## src/rtl/uart_rsp_pkg.sv

```systemverilog
// Shared constants, status codes and FSM encoding for the UART command responder.
// No logic; imported by uart_cmd_responder and uart_rsp_timer.
package uart_rsp_pkg;

  localparam logic [7:0] SOF_REQ = 8'hA5;
  localparam logic [7:0] SOF_RSP = 8'h5A;

  localparam logic [7:0] CMD_RD = 8'h01;
  localparam logic [7:0] CMD_WR = 8'h02;

  localparam logic [7:0] STAT_OK       = 8'h00;
  localparam logic [7:0] STAT_BAD_CHK  = 8'h01;
  localparam logic [7:0] STAT_BAD_CMD  = 8'h02;
  localparam logic [7:0] STAT_BAD_ADDR = 8'h03;

  typedef enum logic [3:0] {
    S_IDLE,
    S_CMD,
    S_ADDR,
    S_DATA,
    S_CHK,
    S_EXEC,
    S_RSP_SOF,
    S_RSP_STAT,
    S_RSP_DATA,
    S_RSP_CHK
  } state_t;

  function automatic logic [15:0] sat_inc(input logic [15:0] v);
    return (v == 16'hFFFF) ? v : v + 16'd1;
  endfunction

endpackage

```

## src/rtl/uart_rsp_timer.sv

```systemverilog
// Inter-byte gap counter: expired pulses on the TIMEOUT_CYCLES-th consecutive gap cycle.
// Zero latency on expiry; clears whenever the gap is broken (byte consumed or frame left).
module uart_rsp_timer
  import uart_rsp_pkg::*;
#(
  parameter int TIMEOUT_CYCLES = 50000
) (
  input  logic clk,
  input  logic reset_n,
  input  logic gap,
  output logic expired
);

  localparam int CW = (TIMEOUT_CYCLES > 1) ? $clog2(TIMEOUT_CYCLES) : 1;
  localparam logic [CW-1:0] LAST = CW'(TIMEOUT_CYCLES - 1);

  logic [CW-1:0] cnt;

  assign expired = gap && (cnt == LAST);

  always_ff @(posedge clk or negedge reset_n) begin
    if (!reset_n) begin
      cnt <= '0;
    end else if (!gap || expired) begin
      cnt <= '0;
    end else begin
      cnt <= cnt + 1'b1;
    end
  end

endmodule

```

## src/rtl/uart_cmd_responder.sv

```systemverilog
// Framed register read/write responder between RX/TX FIFOs; one byte per cycle in, EXEC is one cycle.
// Stalls on tx_full indefinitely; optional inter-byte timeout via UART_RSP_TIMEOUT_EN.
module uart_cmd_responder
  import uart_rsp_pkg::*;
#(
  parameter int REG_COUNT      = 16,
  parameter int TIMEOUT_CYCLES = 50000
) (
  input  logic        clk,
  input  logic        reset_n,
  input  logic        rx_empty,
  input  logic [7:0]  rx_data,
  output logic        rx_rd,
  input  logic        tx_full,
  output logic        tx_wr,
  output logic [7:0]  tx_data,
  output logic [7:0]  reg_addr,
  output logic        reg_wr,
  output logic [7:0]  reg_wdata,
  input  logic [7:0]  reg_rdata,
  output logic [15:0] ok_count,
  output logic [15:0] err_count
);

  localparam logic [8:0] ADDR_LIMIT = (REG_COUNT > 256) ? 9'd256 : 9'(REG_COUNT);

  state_t     state;
  logic [7:0] cmd_q;
  logic [7:0] data_q;
  logic [7:0] status_q;
  logic [7:0] rdata_q;
  logic       in_rx;
  logic       in_rsp;
  logic       timeout;
  logic [7:0] rx_status;

  assign in_rx  = state inside {S_IDLE, S_CMD, S_ADDR, S_DATA, S_CHK};
  assign in_rsp = state inside {S_RSP_SOF, S_RSP_STAT, S_RSP_DATA, S_RSP_CHK};

  // State sits in IDLE during reset, so the pop must also be gated by reset_n.
  assign rx_rd = reset_n && in_rx && !rx_empty;
  assign tx_wr = in_rsp && !tx_full;

`ifdef UART_RSP_TIMEOUT_EN
  logic in_frame;
  assign in_frame = state inside {S_CMD, S_ADDR, S_DATA, S_CHK};

  uart_rsp_timer #(
    .TIMEOUT_CYCLES(TIMEOUT_CYCLES)
  ) u_timer (
    .clk     (clk),
    .reset_n (reset_n),
    .gap     (in_frame && rx_empty),
    .expired (timeout)
  );
`else
  assign timeout = 1'b0 & (TIMEOUT_CYCLES != 0);
`endif

  always_comb begin
    rx_status = STAT_OK;
    if (rx_data != (cmd_q ^ reg_addr ^ data_q)) begin
      rx_status = STAT_BAD_CHK;
    end else if (cmd_q != CMD_RD && cmd_q != CMD_WR) begin
      rx_status = STAT_BAD_CMD;
    end else if ({1'b0, reg_addr} >= ADDR_LIMIT) begin
      rx_status = STAT_BAD_ADDR;
    end
  end

  always_comb begin
    tx_data = 8'h00;
    case (state)
      S_RSP_SOF:  tx_data = SOF_RSP;
      S_RSP_STAT: tx_data = status_q;
      S_RSP_DATA: tx_data = rdata_q;
      S_RSP_CHK:  tx_data = status_q ^ rdata_q;
      default:    tx_data = 8'h00;
    endcase
  end

  always_ff @(posedge clk or negedge reset_n) begin
    if (!reset_n) begin
      state     <= S_IDLE;
      cmd_q     <= 8'h00;
      data_q    <= 8'h00;
      status_q  <= 8'h00;
      rdata_q   <= 8'h00;
      reg_addr  <= 8'h00;
      reg_wr    <= 1'b0;
      reg_wdata <= 8'h00;
      ok_count  <= 16'h0000;
      err_count <= 16'h0000;
    end else begin
      reg_wr <= 1'b0;
      if (timeout) begin
        state     <= S_IDLE;
        err_count <= sat_inc(err_count);
      end else begin
        case (state)
          S_IDLE: begin
            if (!rx_empty && rx_data == SOF_REQ) state <= S_CMD;
          end
          S_CMD: begin
            if (!rx_empty) begin
              cmd_q  <= rx_data;
              data_q <= 8'h00;
              state  <= S_ADDR;
            end
          end
          S_ADDR: begin
            if (!rx_empty) begin
              reg_addr <= rx_data;
              state    <= (cmd_q == CMD_WR) ? S_DATA : S_CHK;
            end
          end
          S_DATA: begin
            if (!rx_empty) begin
              data_q <= rx_data;
              state  <= S_CHK;
            end
          end
          S_CHK: begin
            if (!rx_empty) begin
              status_q <= rx_status;
              // Strobe is registered so it lands exactly in the EXEC cycle.
              if (rx_status == STAT_OK && cmd_q == CMD_WR) begin
                reg_wr    <= 1'b1;
                reg_wdata <= data_q;
              end
              state <= S_EXEC;
            end
          end
          S_EXEC: begin
            if (status_q == STAT_OK) begin
              ok_count <= sat_inc(ok_count);
              rdata_q  <= (cmd_q == CMD_WR) ? data_q : reg_rdata;
            end else begin
              err_count <= sat_inc(err_count);
              rdata_q   <= 8'h00;
            end
            state <= S_RSP_SOF;
          end
          S_RSP_SOF:  if (!tx_full) state <= S_RSP_STAT;
          S_RSP_STAT: if (!tx_full) state <= S_RSP_DATA;
          S_RSP_DATA: if (!tx_full) state <= S_RSP_CHK;
          S_RSP_CHK:  if (!tx_full) state <= S_IDLE;
          default:    state <= S_IDLE;
        endcase
      end
    end
  end

endmodule

```

## config.mk

```make
export PLATFORM = asap7
export DESIGN_NAME = uart_cmd_responder
export DESIGN_NICKNAME = d
export VERILOG_FILES = /design/src/rtl/uart_rsp_pkg.sv /design/src/rtl/uart_rsp_timer.sv /design/src/rtl/uart_cmd_responder.sv
export SDC_FILE = /design/constraint.sdc
export NUM_CORES = 1
export LEC_CHECK = 0
export BUFFER_PORTS_ARGS = -buffer_cell BUFx2_ASAP7_75t_R
export CORE_MARGIN = 1.5
export CORE_UTILIZATION = 46
export CORNER = WC
export CTS_CLUSTER_DIAMETER = 50
export DETAILED_ROUTE_END_ITERATION = 7
export GPL_ROUTABILITY_DRIVEN = 0
export GPL_TIMING_DRIVEN = 0
export PLACE_DENSITY = 0.75
export SYNTH_ARGS = -nofsm -noshare
export SYNTH_HDL_FRONTEND = slang
export SYNTH_HIERARCHICAL = 1
export SYNTH_MINIMUM_KEEP_SIZE = 0
export SYNTH_SLANG_ARGS = --single-unit
```

## constraint.sdc

```tcl
# times in ps, capacitances in fF
create_clock -name clk -period 544 [get_ports clk]
set_input_delay 27.2 -clock clk [delete_from_list [all_inputs] [get_ports clk]]
set_output_delay 27.2 -clock clk [all_outputs]
set_load 1 [all_outputs]
```

# Yosys cells after proc, flatten, opt, wreduce, memory -nomap -nowiden
# Index checks and enable logic that the tools add are counted.
[word_totals]
word_cells = 90
register_bits = 85
in_bits = 20
output_inout_bits = 59
[classes]
addsub = 2
order_cmp = 1
bitwise_logic = 7
reduce_logical = 22
eq_ne = 25
mux = 23
[op_table]
columns = ["operator", "n"]
rows = [
  ["$mux W8", 5],
  ["$pmux W4 S10", 1],
  ["$mux W4", 9],
  ["$add A16 B1 Y16 const B", 2],
  ["$eq A16 B16 Y1 const B", 2],
  ["$pmux W8 S4", 1],
  ["$xor A8 B8 Y8", 3],
  ["$eq A4 B3 Y1 const B", 4],
  ["$logic_not A8 Y1", 2],
  ["$ne A2 B2 Y1 const B", 8],
  ["$pmux W8 S2", 1],
  ["$reduce_and A3 Y1", 4],
  ["$reduce_and A9 Y1", 1],
  ["$eq A4 B2 Y1 const B", 2],
  ["$eq A4 B4 Y1 const B", 2],
  ["$eq A8 B2 Y1 const B", 1],
  ["$eq A8 B8 Y1 const B", 1],
  ["$ge A8 B5 Y1 const B", 1],
  ["$ne A8 B1 Y1 const B", 1],
  ["$ne A8 B2 Y1 const B", 1],
  ["$ne A8 B8 Y1", 1],
  ["$logic_and A1 B1 Y1", 6],
  ["$reduce_and A2 Y1", 3],
  ["$reduce_bool A5 Y1", 1],
  ["other kinds (10)", 17],
]

# Longest topological paths before layout
# Gate-level depths: netlist of the first run.
[logic_depth]
ltp_word = 9
mapped_depth = 7
depth_no_buf = 5

# Worst setup path after synthesis of the first run
# Ideal clock, no wire load.
[synth_path]
path_type = "register to register"
start = "reg ok_count[1]"
end = "reg ok_count[14]"
required_time_ps = 506.6
path_buffers = 1
t_arrival_ps = 447.0
slack_ps = 59.6
setup_time_ps = 37.4
path_stages_with_launch = 7
period_less_slack_ps = 484.4
path_cell_list = "DFFASRHQNx1 -> OR4x1 -> BUFx6f -> OR4x1 -> OR4x2 -> OR4x1 -> XNOR2x1"
[synth_between]
elab_chain_cells = 3
word_cells_on_any_way = 4
cone_classes = "add/sub: 1; eq/ne: 1; bitwise: 1; reduce/logical: 1"
[synth_rtl]
columns = ["item", "line_no", "source"]
rows = [
  ["start: declaration", "uart_cmd_responder.sv:21", "output logic [15:0] ok_count,"],
  ["start signal: assignment", "uart_cmd_responder.sv:136", "ok_count <= sat_inc(ok_count);"],
  ["parallel branches: the longest is 3 deep, another holds $add A16 B1 Y16", "--", ""],
]
# Parallel ways; which one is timed is not known.
# A chain may end at the register's enable or synchronous reset.

# Worst setup path after layout of the first run
[layout_path]
start = "reg state[3]"
end = "reg ok_count[2]"
[layout_between]
elab_chain_cells = 2
[layout_rtl]
columns = ["item", "line_no", "source"]
rows = [
  ["start: declaration", "uart_cmd_responder.sv:27", "state_t state;"],
  ["start signal: assignment", "uart_cmd_responder.sv:114", "state <= (cmd_q == CMD_WR) ? S_DATA : S_CHK;"],
  ["$eq A4 B3 Y1", "uart_cmd_responder.sv:100", "case (state)"],
  ["$reduce_and A3 Y1 (no line)", "--", ""],
]
# No other way between the ends.

==> results of run 1 <==
==> worst min path at each step <==
stage,depth (start not counted),endpoint,slack (ps),start
after CTS,3,cmd_q[2]$_DFFE_PN0P_,2,rx_data[2]
after global placement,2,cmd_q[2]$_DFFE_PN0P_,79,rx_data[2]
after detailed placement,1,ok_count[2]$_DFFE_PN0P_,52,reset_n
after floorplan,0,cmd_q[0]$_DFFE_PN0P_,-1,reset_n
after global routing,3,reg_addr[5]$_DFFE_PN0P_,0.06,rx_data[5]
final,3,reg_addr[5]$_DFFE_PN0P_,7,rx_data[5]
==> through the flow <==
| step | setup slack (ps) | cells |
|---|---|---|
| floorplan | 59.60 | 532 |
| global placement | 42.16 | 696 |
| detailed placement | 36.49 | 698 |
| CTS | 10.69 | 734 |
| global route | 16.19 | 740 |
| finish | 29.42 | 740 |
==> power groups by stage <==
stage	Combinational (mW)	Clock, mW	Sequential, mW
2_1_floorplan	0.201	0	0.170
3_3_place_gp	0.238	0	0.176
3_5_place_dp	0.243	0	0.177
4_1_cts	0.245	0.104	0.174
5_1_grt	0.261	0.108	0.175
6_report	0.248	0.102	0.173
==> layer usage <==
metal | routed length [microns] | GRT usage [%]
M6 | 0 | 0
M7 | 0 | 0
M2 | 514 | 16.29
M4 | 126 | 2.314
M5 | 34 | 2.272
M3 | 696 | 15.10
==> cells by family after synthesis <==
kind of cell | share of synthesized area [%]
compound gates | 13.42
xor+xnor | 12.01
buf+inv | 7.364
flops | 45.42
other cells | 0.06634
simple gates | 21.72
==> repair_timing <==
action                     in CTS  in global routing
hold buffers                   20                  4
setup buffers                   0                  2
setup endpoints to repair       0                  1
hold endpoints to repair       49                  4
gates resized for setup         0                  1
==> registers in the layout, summed over array words and instances, names as in the netlist <==
signal / cells
rdata_q: 8
ok_count: 16
data_q: 8
status_q: 2
err_count: 16
reg_wr: 1
reg_addr: 8
state: 4
cmd_q: 8
reg_wdata: 8
==> layout by cell type (no fill, tap or decap) <==
| master | n |
|---|---|
| OR4x1 | 25 |
| BUFx16f | 2 |
| OR5x1 | 5 |
| TIEHIx1 | 79 |
| BUFx2 | 120 |
| BUFx4 | 10 |
| NAND2x1 | 32 |
| XNOR2x2 | 42 |
| BUFx10 | 4 |
| NOR2x1 | 16 |
| OAI21x1 | 13 |
| OR2x2 | 4 |
| BUFx8 | 2 |
| XOR2x2 | 3 |
| OR3x1 | 21 |
| OAI22x1 | 9 |
| AOI211x1 | 1 |
| AOI21x1 | 2 |
| OA211x2 | 2 |
| OR4x2 | 5 |
| XNOR2x1 | 4 |
| OR5x2 | 2 |
| INVx2 | 1 |
| BUFx4f | 1 |
| INVx1 | 72 |
| NOR3x1 | 2 |
| OA21x2 | 33 |
| BUFx3 | 1 |
| AND5x1 | 4 |
| AND4x1 | 8 |
| AND3x1 | 12 |
| AND2x2 | 13 |
| NAND3x1 | 1 |
| DFFASRHQNx1 | 79 |
| AO32x1 | 1 |
| AO21x1 | 20 |
| BUFx6f | 2 |
| AOI22x1 | 1 |
==> final cells by class <==
class | count | area (sq um) | area share (%)
plain buffers | 20 | 1.662 | 2.020
clock buffers | 16 | 2.158 | 2.623
inverters | 73 | 3.208 | 3.899
multi-input cells | 281 | 31.08 | 37.78
flip-flops and latches | 79 | 29.95 | 36.40
well taps | 86 | 2.508 | 3.048
tie cells | 79 | 3.455 | 4.200
repair buffers | 106 | 8.252 | 10.03
==> worst reg2reg max path: stages (launching register included) <==
cell,delay [ps]
DFFASRHQNx1,119
INVx2,45
OR5x2,91
BUFx4f,44
AO21x1,49
BUFx6f,38
OR3x1,53
XNOR2x2,46
==> run summary, run 1 <==
Cts bufs inserted - 9
TritonCTS clock tree - done
Synth Warn # - 32
Final WL - 1371 microns
R2R cell count - 7
Via/cell ratio - 6.476
RSZ-0062 raised after global routing - no
GRT Resource Usage Total - 7.377%
Cell Area, Synth - 65.93 sq um
CP max-delay cell - DFFASRHQNx1
Antenna Violating Nets Remaining - 0
First-pass iteration count of the detailed router - 4
Pwr per Cell Area - 6363 nW/um^2
Hold slack - 6.611 ps
Worst-case clock skew - 6.857 ps
Area Overhead vs Synth - 24.79%
Die Y - 14.97 microns
Area contributors post-synth - DFFASRHQNx1 45%, XNOR2x2 10%, OA21x2 5.1%
Largest net degree at the start of global routing - 35
Achievable Freq - 1943 MHz
Worst R2R Setup Slack - 29 ps
Worst Setup End Kind - flip-flop
Max IR drop VDD - 2.518 mV
Distinct cells, synth - 33
Final slew viol count - 0
Switch share - 36.65%
Final instance area - 82.27 sq um
Clock-pin slew on the worst setup and hold paths - 36 ps
CP Depth - 7
First-pass GRT wire length - 2176 microns
Top-area cell type share of the netlist area - 45.42%
H-tree depth - 3
Share of cells above drive strength 1 - 37.77%
Worst EP arrival - 579 ps
FF-to-FF Start - state[3]$_DFFE_PN0P_
Top delay family on crit path - simple AND/OR/NAND/NOR gates
Clk buf depth - 2
Number of antenna repair diodes - 0
Sequential share of power - 33.0%
Site Rows - 43
Worst Setup Start Kind - flip-flop
Clock latency at the later pin of the worst-skew pair - 93 ps
HPWL after detailed placement - 1085 microns
Rel. slew slack - 56.55%
DR DRC count - 0
Clock sinks - 79
Setup CP Type - flip-flop to flip-flop
Die area - 224.1 sq um
Number of max-cap violations - 0
Critical path launch point - state[3]$_DFFE_PN0P_
Cell-internal power - 330.8 uW
WP buf/inv - 3
Critical path endpoint - ok_count[2]$_DFFE_PN0P_
Placed cell area - 78.21 sq um
# setup viols final - 0
Ys async rst share - 100.0%
Global route overflow - 0
TNS Setup - 0 ps
Final min period - 514.6 ps
Core ar. - 138.6 sq um
Sw Pwr - 191.9 uW
Hold Path Class - input pin to flip-flop
Top Ports - 79
Layout net count - 669
Root Driver - BUFx4
Crit-path cells - INVx2 -> OR5x2 -> BUFx4f -> AO21x1 -> BUFx6f -> OR3x1 -> XNOR2x2
Seq/Total Area, Yosys - 45.42%
Die W - 14.97 microns
Final worst path period share - 94.59%
Crit path required time - 609 ps
Via count - 4792
Crit-path max cell delay - 119 ps
Total power - 523.5 uW
Status - completed
Avg WL per Cell - 1.853 microns
Detailed Route Iter0 Violations - 129
Comb power frac - 47.4%
Count leader, synth - DFFASRHQNx1
Seq cells post-synth - 79
Clock share of power - 19.5%
Commonest cells post-synth - 79 x DFFASRHQNx1, 72 x INVx1, 42 x XNOR2x2, 33 x OA21x2, 32 x NAND2x1
Cells after Synth - 454
Layout fillers - 730
Post-layout util - 59.38%
Reg2reg end - ok_count[2]$_DFFE_PN0P_
Least-Margin Pin Slew - 139.0 ps
Syn_area_per_cell - 0.1452 sq um
Hold Vio Cnt, Final - 0
Pleak - 883.0 nW
Initial Utilization - 47.59%
Number of global-route vias before repair - 4436
Buffers added on ports - 78
Most used DFF post-synth - DFFASRHQNx1
CP Max Fanout - 10
Dominant cell type by area after synthesis - DFFASRHQNx1
No activity file was read; power rests on OpenSTA's default activity.
==> run 2: changes to the inputs <==
--- a/config.mk
+++ b/config.mk
@@ -12,7 +12,6 @@
 export CTS_CLUSTER_DIAMETER = 50
 export DETAILED_ROUTE_END_ITERATION = 7
 export GPL_ROUTABILITY_DRIVEN = 0
-export GPL_TIMING_DRIVEN = 0
 export PLACE_DENSITY = 0.75
 export SYNTH_ARGS = -nofsm -noshare
 export SYNTH_HDL_FRONTEND = slang
==> run summary, run 2 (same netlist as run 1, synthesis figures left out) <==
RSZ-0062 raised after global routing - no
Final worst path period share - 95.17% (+0.58 points)
First-pass iteration count of the detailed router - 3 (-1)
Top Registers - err_count x16, ok_count x16
Hold slack - 0.8396 ps (-5.771 ps)
Hold Vio Cnt, Final - 0 (unchanged)
Layout net count - 656 (-1.9%)
Achievable Freq - 1931 MHz (-0.61%)
# setup viols final - 0 (unchanged)
Worst Setup Start Kind - flip-flop
Rel. slew slack - 33.32% (-23 points)
Clock share of power - 18.0% (-1.5 points)
Status - completed
GRT Resource Usage Total - 7.445% (+0.069 points)
Avg WL per Cell - 1.886 microns (+1.8%)
Crit path required time - 517 ps (-92 ps)
Hold Path Class - input pin to asynchronous set/reset pin
Clk buf depth - 2 (unchanged)
Setup CP Type - flip-flop to output pin
H-tree depth - 3 (unchanged)
Buffers added on ports - 78 (unchanged)
Global route overflow - 0 (unchanged)
Share of cells above drive strength 1 - 36.51% (-1.3 points)
Worst EP arrival - 491 ps (-89 ps)
Area Overhead vs Synth - 21.89%
Clock latency at the later pin of the worst-skew pair - 94 ps (about the same)
Core ar. - 138.6 sq um (unchanged)
CP Max Fanout - 13 (+3)
Final min period - 517.7 ps (+3.169 ps)
Max IR drop VDD - 2.471 mV (-1.9%)
Setup Fix Bufs, Post-CTS - 0 (unchanged)
Initial Utilization - 47.59% (unchanged)
Top Ports - 79 (unchanged)
Die area - 224.1 sq um (unchanged)
Worst-case clock skew - 6.251 ps (-0.6061 ps)
Sequential share of power - 34.2% (+1.2 points)
Site Rows - 43 (unchanged)
Via/cell ratio - 6.635 (+2.5%)
Switch share - 38.16% (+1.5 points)
DR DRC count - 0 (unchanged)
Number of antenna repair diodes - 0 (unchanged)
TNS Setup - 0 ps (unchanged)
First-pass GRT wire length - 2190 microns (+0.64%)
Antenna Violating Nets Remaining - 0 (unchanged)
Commonest cells after routing, fill and taps aside - 111 x BUFx2, 79 x DFFASRHQNx1, 79 x TIEHIx1
Root Driver - BUFx4
Pwr per Cell Area - 6251 nW/um^2 (-1.8%)
Most common cell after layout, fill and taps aside - BUFx2
Cell-internal power - 309.8 uW (-6.3%)
Final WL - 1371 microns (unchanged)
Pleak - 841.0 nW (-4.8%)
Clock-pin slew on the worst setup and hold paths - 38 ps (+2 ps)
Worst Setup End Kind - output pin
Die W - 14.97 microns (unchanged)
Final slew viol count - 0 (unchanged)
HPWL after detailed placement - 1069 microns (-1.5%)
Cts bufs inserted - 9 (unchanged)
Sw Pwr - 191.7 uW (about the same)
Detailed Route Iter0 Violations - 129 (unchanged)
Least-Margin Pin Slew - 213.4 ps (+74.34 ps)
Number of global-route vias before repair - 4453 (+0.38%)
Total power - 502.4 uW (-4.0%)
Number of max-cap violations - 0 (unchanged)
Largest net degree at the start of global routing - 51 (+46%)
Comb power frac - 47.8% (+0.4 points)
Clock sinks - 79 (unchanged)
TritonCTS clock tree - done
Via count - 4824 (+0.67%)
Die Y - 14.97 microns (unchanged)
run 2: worst paths after layout:
| check | start | endpoint | slack, ps | cells past startpoint |
|---|---|---|---|---|
| max | state[3]$_DFFE_PN0P_ | tx_data[0] | 26 | 6 |
| min | reset_n | ok_count[8]$_DFFE_PN0P_ | 0.8 | 3 |
| max reg2reg | cmd_q[1]$_DFFE_PN0P_ | reg_wdata[5]$_DFFE_PN0P_ | 40 | 5 |
| min reg2reg | rdata_q[0]$_DFFE_PN0P_ | rdata_q[0]$_DFFE_PN0P_ | 83 | 1 |
| max in group asynchronous | reset_n | cmd_q[4]$_DFFE_PN0P_ | 473 | 3 |
| min in group clk | rx_data[3] | cmd_q[3]$_DFFE_PN0P_ | 5 | 3 |
run 2: what timing repair did:
action	CTS	global route
resized for setup	0	0
hold buffers	20	2
endpoints found under the hold margin	57	2
run 2: worst max-delay path: stages, from the launching register on:
cell         delay, ps
DFFASRHQNx1        104
BUFx2               62
OR2x2               75
OA21x2              51
OR3x1               50
OAI21x1             16
BUFx2               37
run 2: per-stage QoR:
step,area [sq um],cells,utilization (%),setup slack [ps]
after floorplan,69.34,532,-,59.60
after global placement,76.91,689,55.51,61.65
after detailed placement,76.91,689,55.51,52.06
after CTS,80.22,725,57.90,23.15
after global routing,80.37,727,58.00,2.563
final,80.37,727,58.00,26.25
run 2: cell type report:
class | instances | area (sq um)
repair buffers | 113 | 8.311
clock inverters | 3 | 0.2770
well taps | 86 | 2.508
multi-input cells | 281 | 31.08
flip-flops and latches | 79 | 29.95
fillers | 713 | 58.19
inverters | 73 | 3.208
clock buffers | 13 | 1.575
tie cells | 79 | 3.455
run 2: power groups by stage:
stage / clock [mW] / sequential (mW) / combinational [mW]
global placement: 0 / 0.174 / 0.234
finish: 0.0906 / 0.172 / 0.240
global route: 0.0961 / 0.174 / 0.252
floorplan: 0 / 0.170 / 0.201
CTS: 0.0913 / 0.172 / 0.240
detailed placement: 0 / 0.175 / 0.237
run 2: metal layers:
| metal | part of all wire (%) | GRT usage [%] | wire [microns] | vias up |
|---|---|---|---|---|
| M7 | 0 | 0 | 0 | - |
| M6 | 0 | 0 | 0 | 0 |
| M4 | 9.5 | 2.349 | 130 | 50 |
| M2 | 37 | 16.35 | 507 | 2690 |
| M1 | - | - | - | 1793 |
| M3 | 50 | 15.19 | 685 | 291 |
| M5 | 3.4 | 2.452 | 47 | 0 |
==> run 3: changes to the inputs <==
--- a/config.mk
+++ b/config.mk
@@ -5,6 +5,7 @@
 export SDC_FILE = /design/constraint.sdc
 export NUM_CORES = 1
 export LEC_CHECK = 0
+export ABC_AREA = 1
 export BUFFER_PORTS_ARGS = -buffer_cell BUFx2_ASAP7_75t_R
 export CORE_MARGIN = 1.5
 export CORE_UTILIZATION = 46
==> run summary, run 3 <==
Main combinational cell family by area after synthesis - simple AND/OR/NAND/NOR gates
FF-to-FF Start - state[3]$_DFFE_PN0P_
Final slew viol count - 0 (unchanged)
Worst hold endpoint - data_q[0]$_DFFE_PN0P_
TritonCTS clock tree - done
Layout net count - 708 (+7.9%)
Hold Vio Cnt, Final - 0 (unchanged)
Detailed Route Iter0 Violations - 87 (-33%)
Count leader, synth - DFFASRHQNx1
Compound-Gate Fraction of Synth Area - 18.87% (+5.4 points)
Number of max-cap violations - 0 (unchanged)
Die area - 235.4 sq um (+5.0%)
Switch share - 39.39% (+1.2 points)
Cell-internal power - 355.9 uW (+15%)
Final WL - 1407 microns (+2.6%)
Setup Fix Bufs, Post-CTS - 0 (unchanged)
Pleak - 881.9 nW (+4.9%)
Clk buf depth - 2 (unchanged)
Most common cell on crit path - NOR2x1
Comb power frac - 52.2% (+4.4 points)
Rel. slew slack - 27.91% (-5.4 points)
Share of cells above drive strength 1 - 33.33% (-3.2 points)
First-pass iteration count of the detailed router - 4 (+1)
Cell Area, Synth - 70.09 sq um (+6.3%)
Number of global-route vias before repair - 4770 (+7.1%)
Clock sinks - 79 (unchanged)
Via count - 4908 (+1.7%)
Root Driver - BUFx4
HPWL after detailed placement - 1097 microns (+2.6%)
Synth Warn # - 32 (unchanged)
Area contributors post-synth - DFFASRHQNx1 43%, XOR2x2 8.2%, OAI21x1 7.2%
Pwr per Cell Area - 6949 nW/um^2 (+11%)
Final min period - 513.8 ps (-3.923 ps)
Top Registers - err_count x16, ok_count x16
DR DRC count - 0 (unchanged)
CP max-delay cell - DFFASRHQNx1
Worst Setup Start Kind - flip-flop
Hold Path Class - input pin to flip-flop
Most used DFF post-synth - DFFASRHQNx1
Syn_area_per_cell - 0.1407 sq um (-3.1%)
Die W - 15.34 microns (+2.5%)
Adder-Cell Fraction of Synth Area - 0% (unchanged)
Achievable Freq - 1946 MHz (+0.76%)
H-tree depth - 3 (unchanged)
Buffers added on ports - 78 (unchanged)
TNS Setup - 0 ps (unchanged)
Sw Pwr - 231.8 uW (+21%)
WP buf/inv - 2 (unchanged)
Crit path required time - 517 ps (about the same)
Post-layout util - 56.63% (-1.4 points)
XOR/XNOR Fraction of Synth Area - 8.737% (-3.3 points)
Dominant cell type by area after synthesis - DFFASRHQNx1
Reg2reg end - ok_count[3]$_DFFE_PN0P_
Setup CP Type - flip-flop to output pin
Antenna Violating Nets Remaining - 0 (unchanged)
First-pass GRT wire length - 2282 microns (+4.2%)
Max IR drop VDD - 1.889 mV (-24%)
Distinct cells, synth - 37 (+12%)
Largest net degree at the start of global routing - 48 (-5.9%)
Commonest cells after routing, fill and taps aside - 120 x BUFx2, 79 x DFFASRHQNx1, 79 x TIEHIx1
Worst hold stages - 4
Cts bufs inserted - 9 (unchanged)
Core ar. - 149.6 sq um (+8.0%)
Initial Utilization - 46.85% (-0.73 points)
Worst hold start - rx_data[0]
Worst Setup End Kind - output pin
Die Y - 15.34 microns (+2.5%)
Worst R2R Setup Slack - 46 ps (+5 ps)
# setup viols final - 0 (unchanged)
Final worst path period share - 94.45% (-0.72 points)
Status - completed
Top Ports - 79 (unchanged)
Worst EP arrival - 487 ps (-4 ps)
Via/cell ratio - 6.268 (-5.5%)
Cells after Synth - 498 (+9.7%)
Clock latency at the later pin of the worst-skew pair - 92 ps (-2 ps)
Ys async rst share - 100.0% (unchanged)
R2R cell count - 9 (+4)
Clock-pin slew on the worst setup and hold paths - 35 ps (-4 ps)
Crit-path max cell delay - 137 ps (+33 ps)
Most common cell after layout, fill and taps aside - BUFx2
GRT Resource Usage Total - 7.597% (+0.15 points)
Commonest cells post-synth - 79 x DFFASRHQNx1, 75 x INVx1, 53 x NAND2x1, 43 x OAI21x1, 36 x XOR2x2
Top delay family on crit path - flip-flops
RSZ-0062 raised after global routing - no
Top-area cell type share of the netlist area - 42.73% (-2.7 points)
Number of antenna repair diodes - 0 (unchanged)
Area Overhead vs Synth - 20.87%
Global route overflow - 0 (unchanged)
Sequential share of power - 33.4% (-0.8 points)
Clock share of power - 14.4% (-3.6 points)
Worst-case clock skew - 6.310 ps (+0.05944 ps)
Site Rows - 45 (+4.7%)
Simple-Gate Fraction of Synth Area - 20.97% (-0.75 points)
Least-Margin Pin Slew - 230.7 ps (+17.30 ps)
Avg WL per Cell - 1.797 microns (-4.7%)
CP Max Fanout - 8 (-5)
Seq cells post-synth - 79 (unchanged)
Seq/Total Area, Yosys - 42.73% (-2.7 points)
Crit-path cells - NOR2x1 -> INVx2 -> NOR2x1 -> AO21x1 -> AO32x1 -> BUFx2
run 3: cell count changes after synthesis, sizes merged, moves of 11 or more:
cell	before	now
XNOR2	46	0
AND3	12	26
OR3	21	8
OA21	33	17
NOR2	16	35
AO21	20	34
NAND2	32	55
AOI21	2	13
INV	73	88
OAI21	13	43
OR4	30	2
XOR2	3	38
run 3: worst reg2reg max path, stage by stage (launching register included):
cell	delay, ps
DFFASRHQNx1	123
INVx3	35
NOR2x2	30
AND3x4	49
AND2x4	39
INVx2	17
AOI21x1	43
BUFx3	69
AO21x1	38
AND2x2	29
run 3: how the worst max path moves through the flow:
stage                                            to                startpoint  cells past startpoint
after CTS                                tx_data[0]      state[0]$_DFFE_PN0P_                      7
after global routing                     tx_data[0]      state[0]$_DFFE_PN0P_                      7
after detailed placement    ok_count[3]$_DFFE_PN0P_      state[3]$_DFFE_PN0P_                      9
final                                    tx_data[0]      state[1]$_DFFE_PN0P_                      6
after floorplan           err_count[10]$_DFFE_PN0P_  err_count[0]$_DFFE_PN0P_                      8
after global placement      ok_count[3]$_DFFE_PN0P_      state[3]$_DFFE_PN0P_                      9
run 3: stage by stage:
step | total power, mW | hold WS (ps) | cells | setup WS [ps] | instance area, sq um
2_1_floorplan | 0.4572 | -1.048 | 576 | 112.7 | 73.50
4_1_cts | 0.5917 | 1.700 | 783 | 1.278 | 84.70
5_1_grt | 0.6140 | 3.853 | 783 | 8.287 | 84.71
3_3_place_gp | 0.5009 | 60.15 | 742 | 60.81 | 81.20
3_5_place_dp | 0.5052 | 61.00 | 742 | 52.55 | 81.20
6_report | 0.5887 | 4.546 | 783 | 30.18 | 84.71
run 3: what timing repair did:
| item | 4_1_cts | 5_1_grt |
|---|---|---|
| hold buffers | 25 | 0 |
| gates resized for setup | 0 | 1 |
| hold endpoints to repair | 55 | 0 |
| endpoints found under the setup margin | 0 | 2 |
run 3: cells by family (layout without fill, tap and decap cells):
family	after synthesis	after routing
DFF	79	79
AOI/OAI and AO/OA	122	122
xor gates and xnor gates	38	38
and+or+nand+nor	151	151
other	1	79
buffers and inverters	107	224
run 3: per-layer routing:
| metal | wire length, microns | share of wire [%] | GRT usage (%) | up-vias |
|---|---|---|---|---|
| M2 | 525 | 37 | 16.11 | 2705 |
| M1 | - | - | - | 1881 |
| M3 | 729 | 52 | 16.44 | 269 |
| M5 | 43 | 3.1 | 2.393 | 0 |
| M7 | 0 | 0 | 0 | - |
| M6 | 0 | 0 | 0 | 0 |
| M4 | 108 | 7.7 | 1.866 | 53 |
run 3: cell type report:
| type | instances | area [sq um] |
|---|---|---|
| clock buffers | 14 | 1.516 |
| tie cells | 79 | 3.455 |
| fillers | 789 | 64.88 |
| repair buffers | 120 | 8.821 |
| inverters | 88 | 4.141 |
| clock inverters | 2 | 0.1604 |
| flip-flops and latches | 79 | 29.95 |
| multi-input cells | 311 | 34.04 |
| well taps | 90 | 2.624 |
run 3: power groups by stage:
stage / Combinational, mW / Sequential [mW] / Clock, mW
floorplan: 0.258 / 0.199 / 0
global placement: 0.302 / 0.199 / 0
detailed placement: 0.305 / 0.200 / 0
CTS: 0.309 / 0.197 / 0.0860
global route: 0.324 / 0.199 / 0.0904
finish: 0.308 / 0.197 / 0.0845
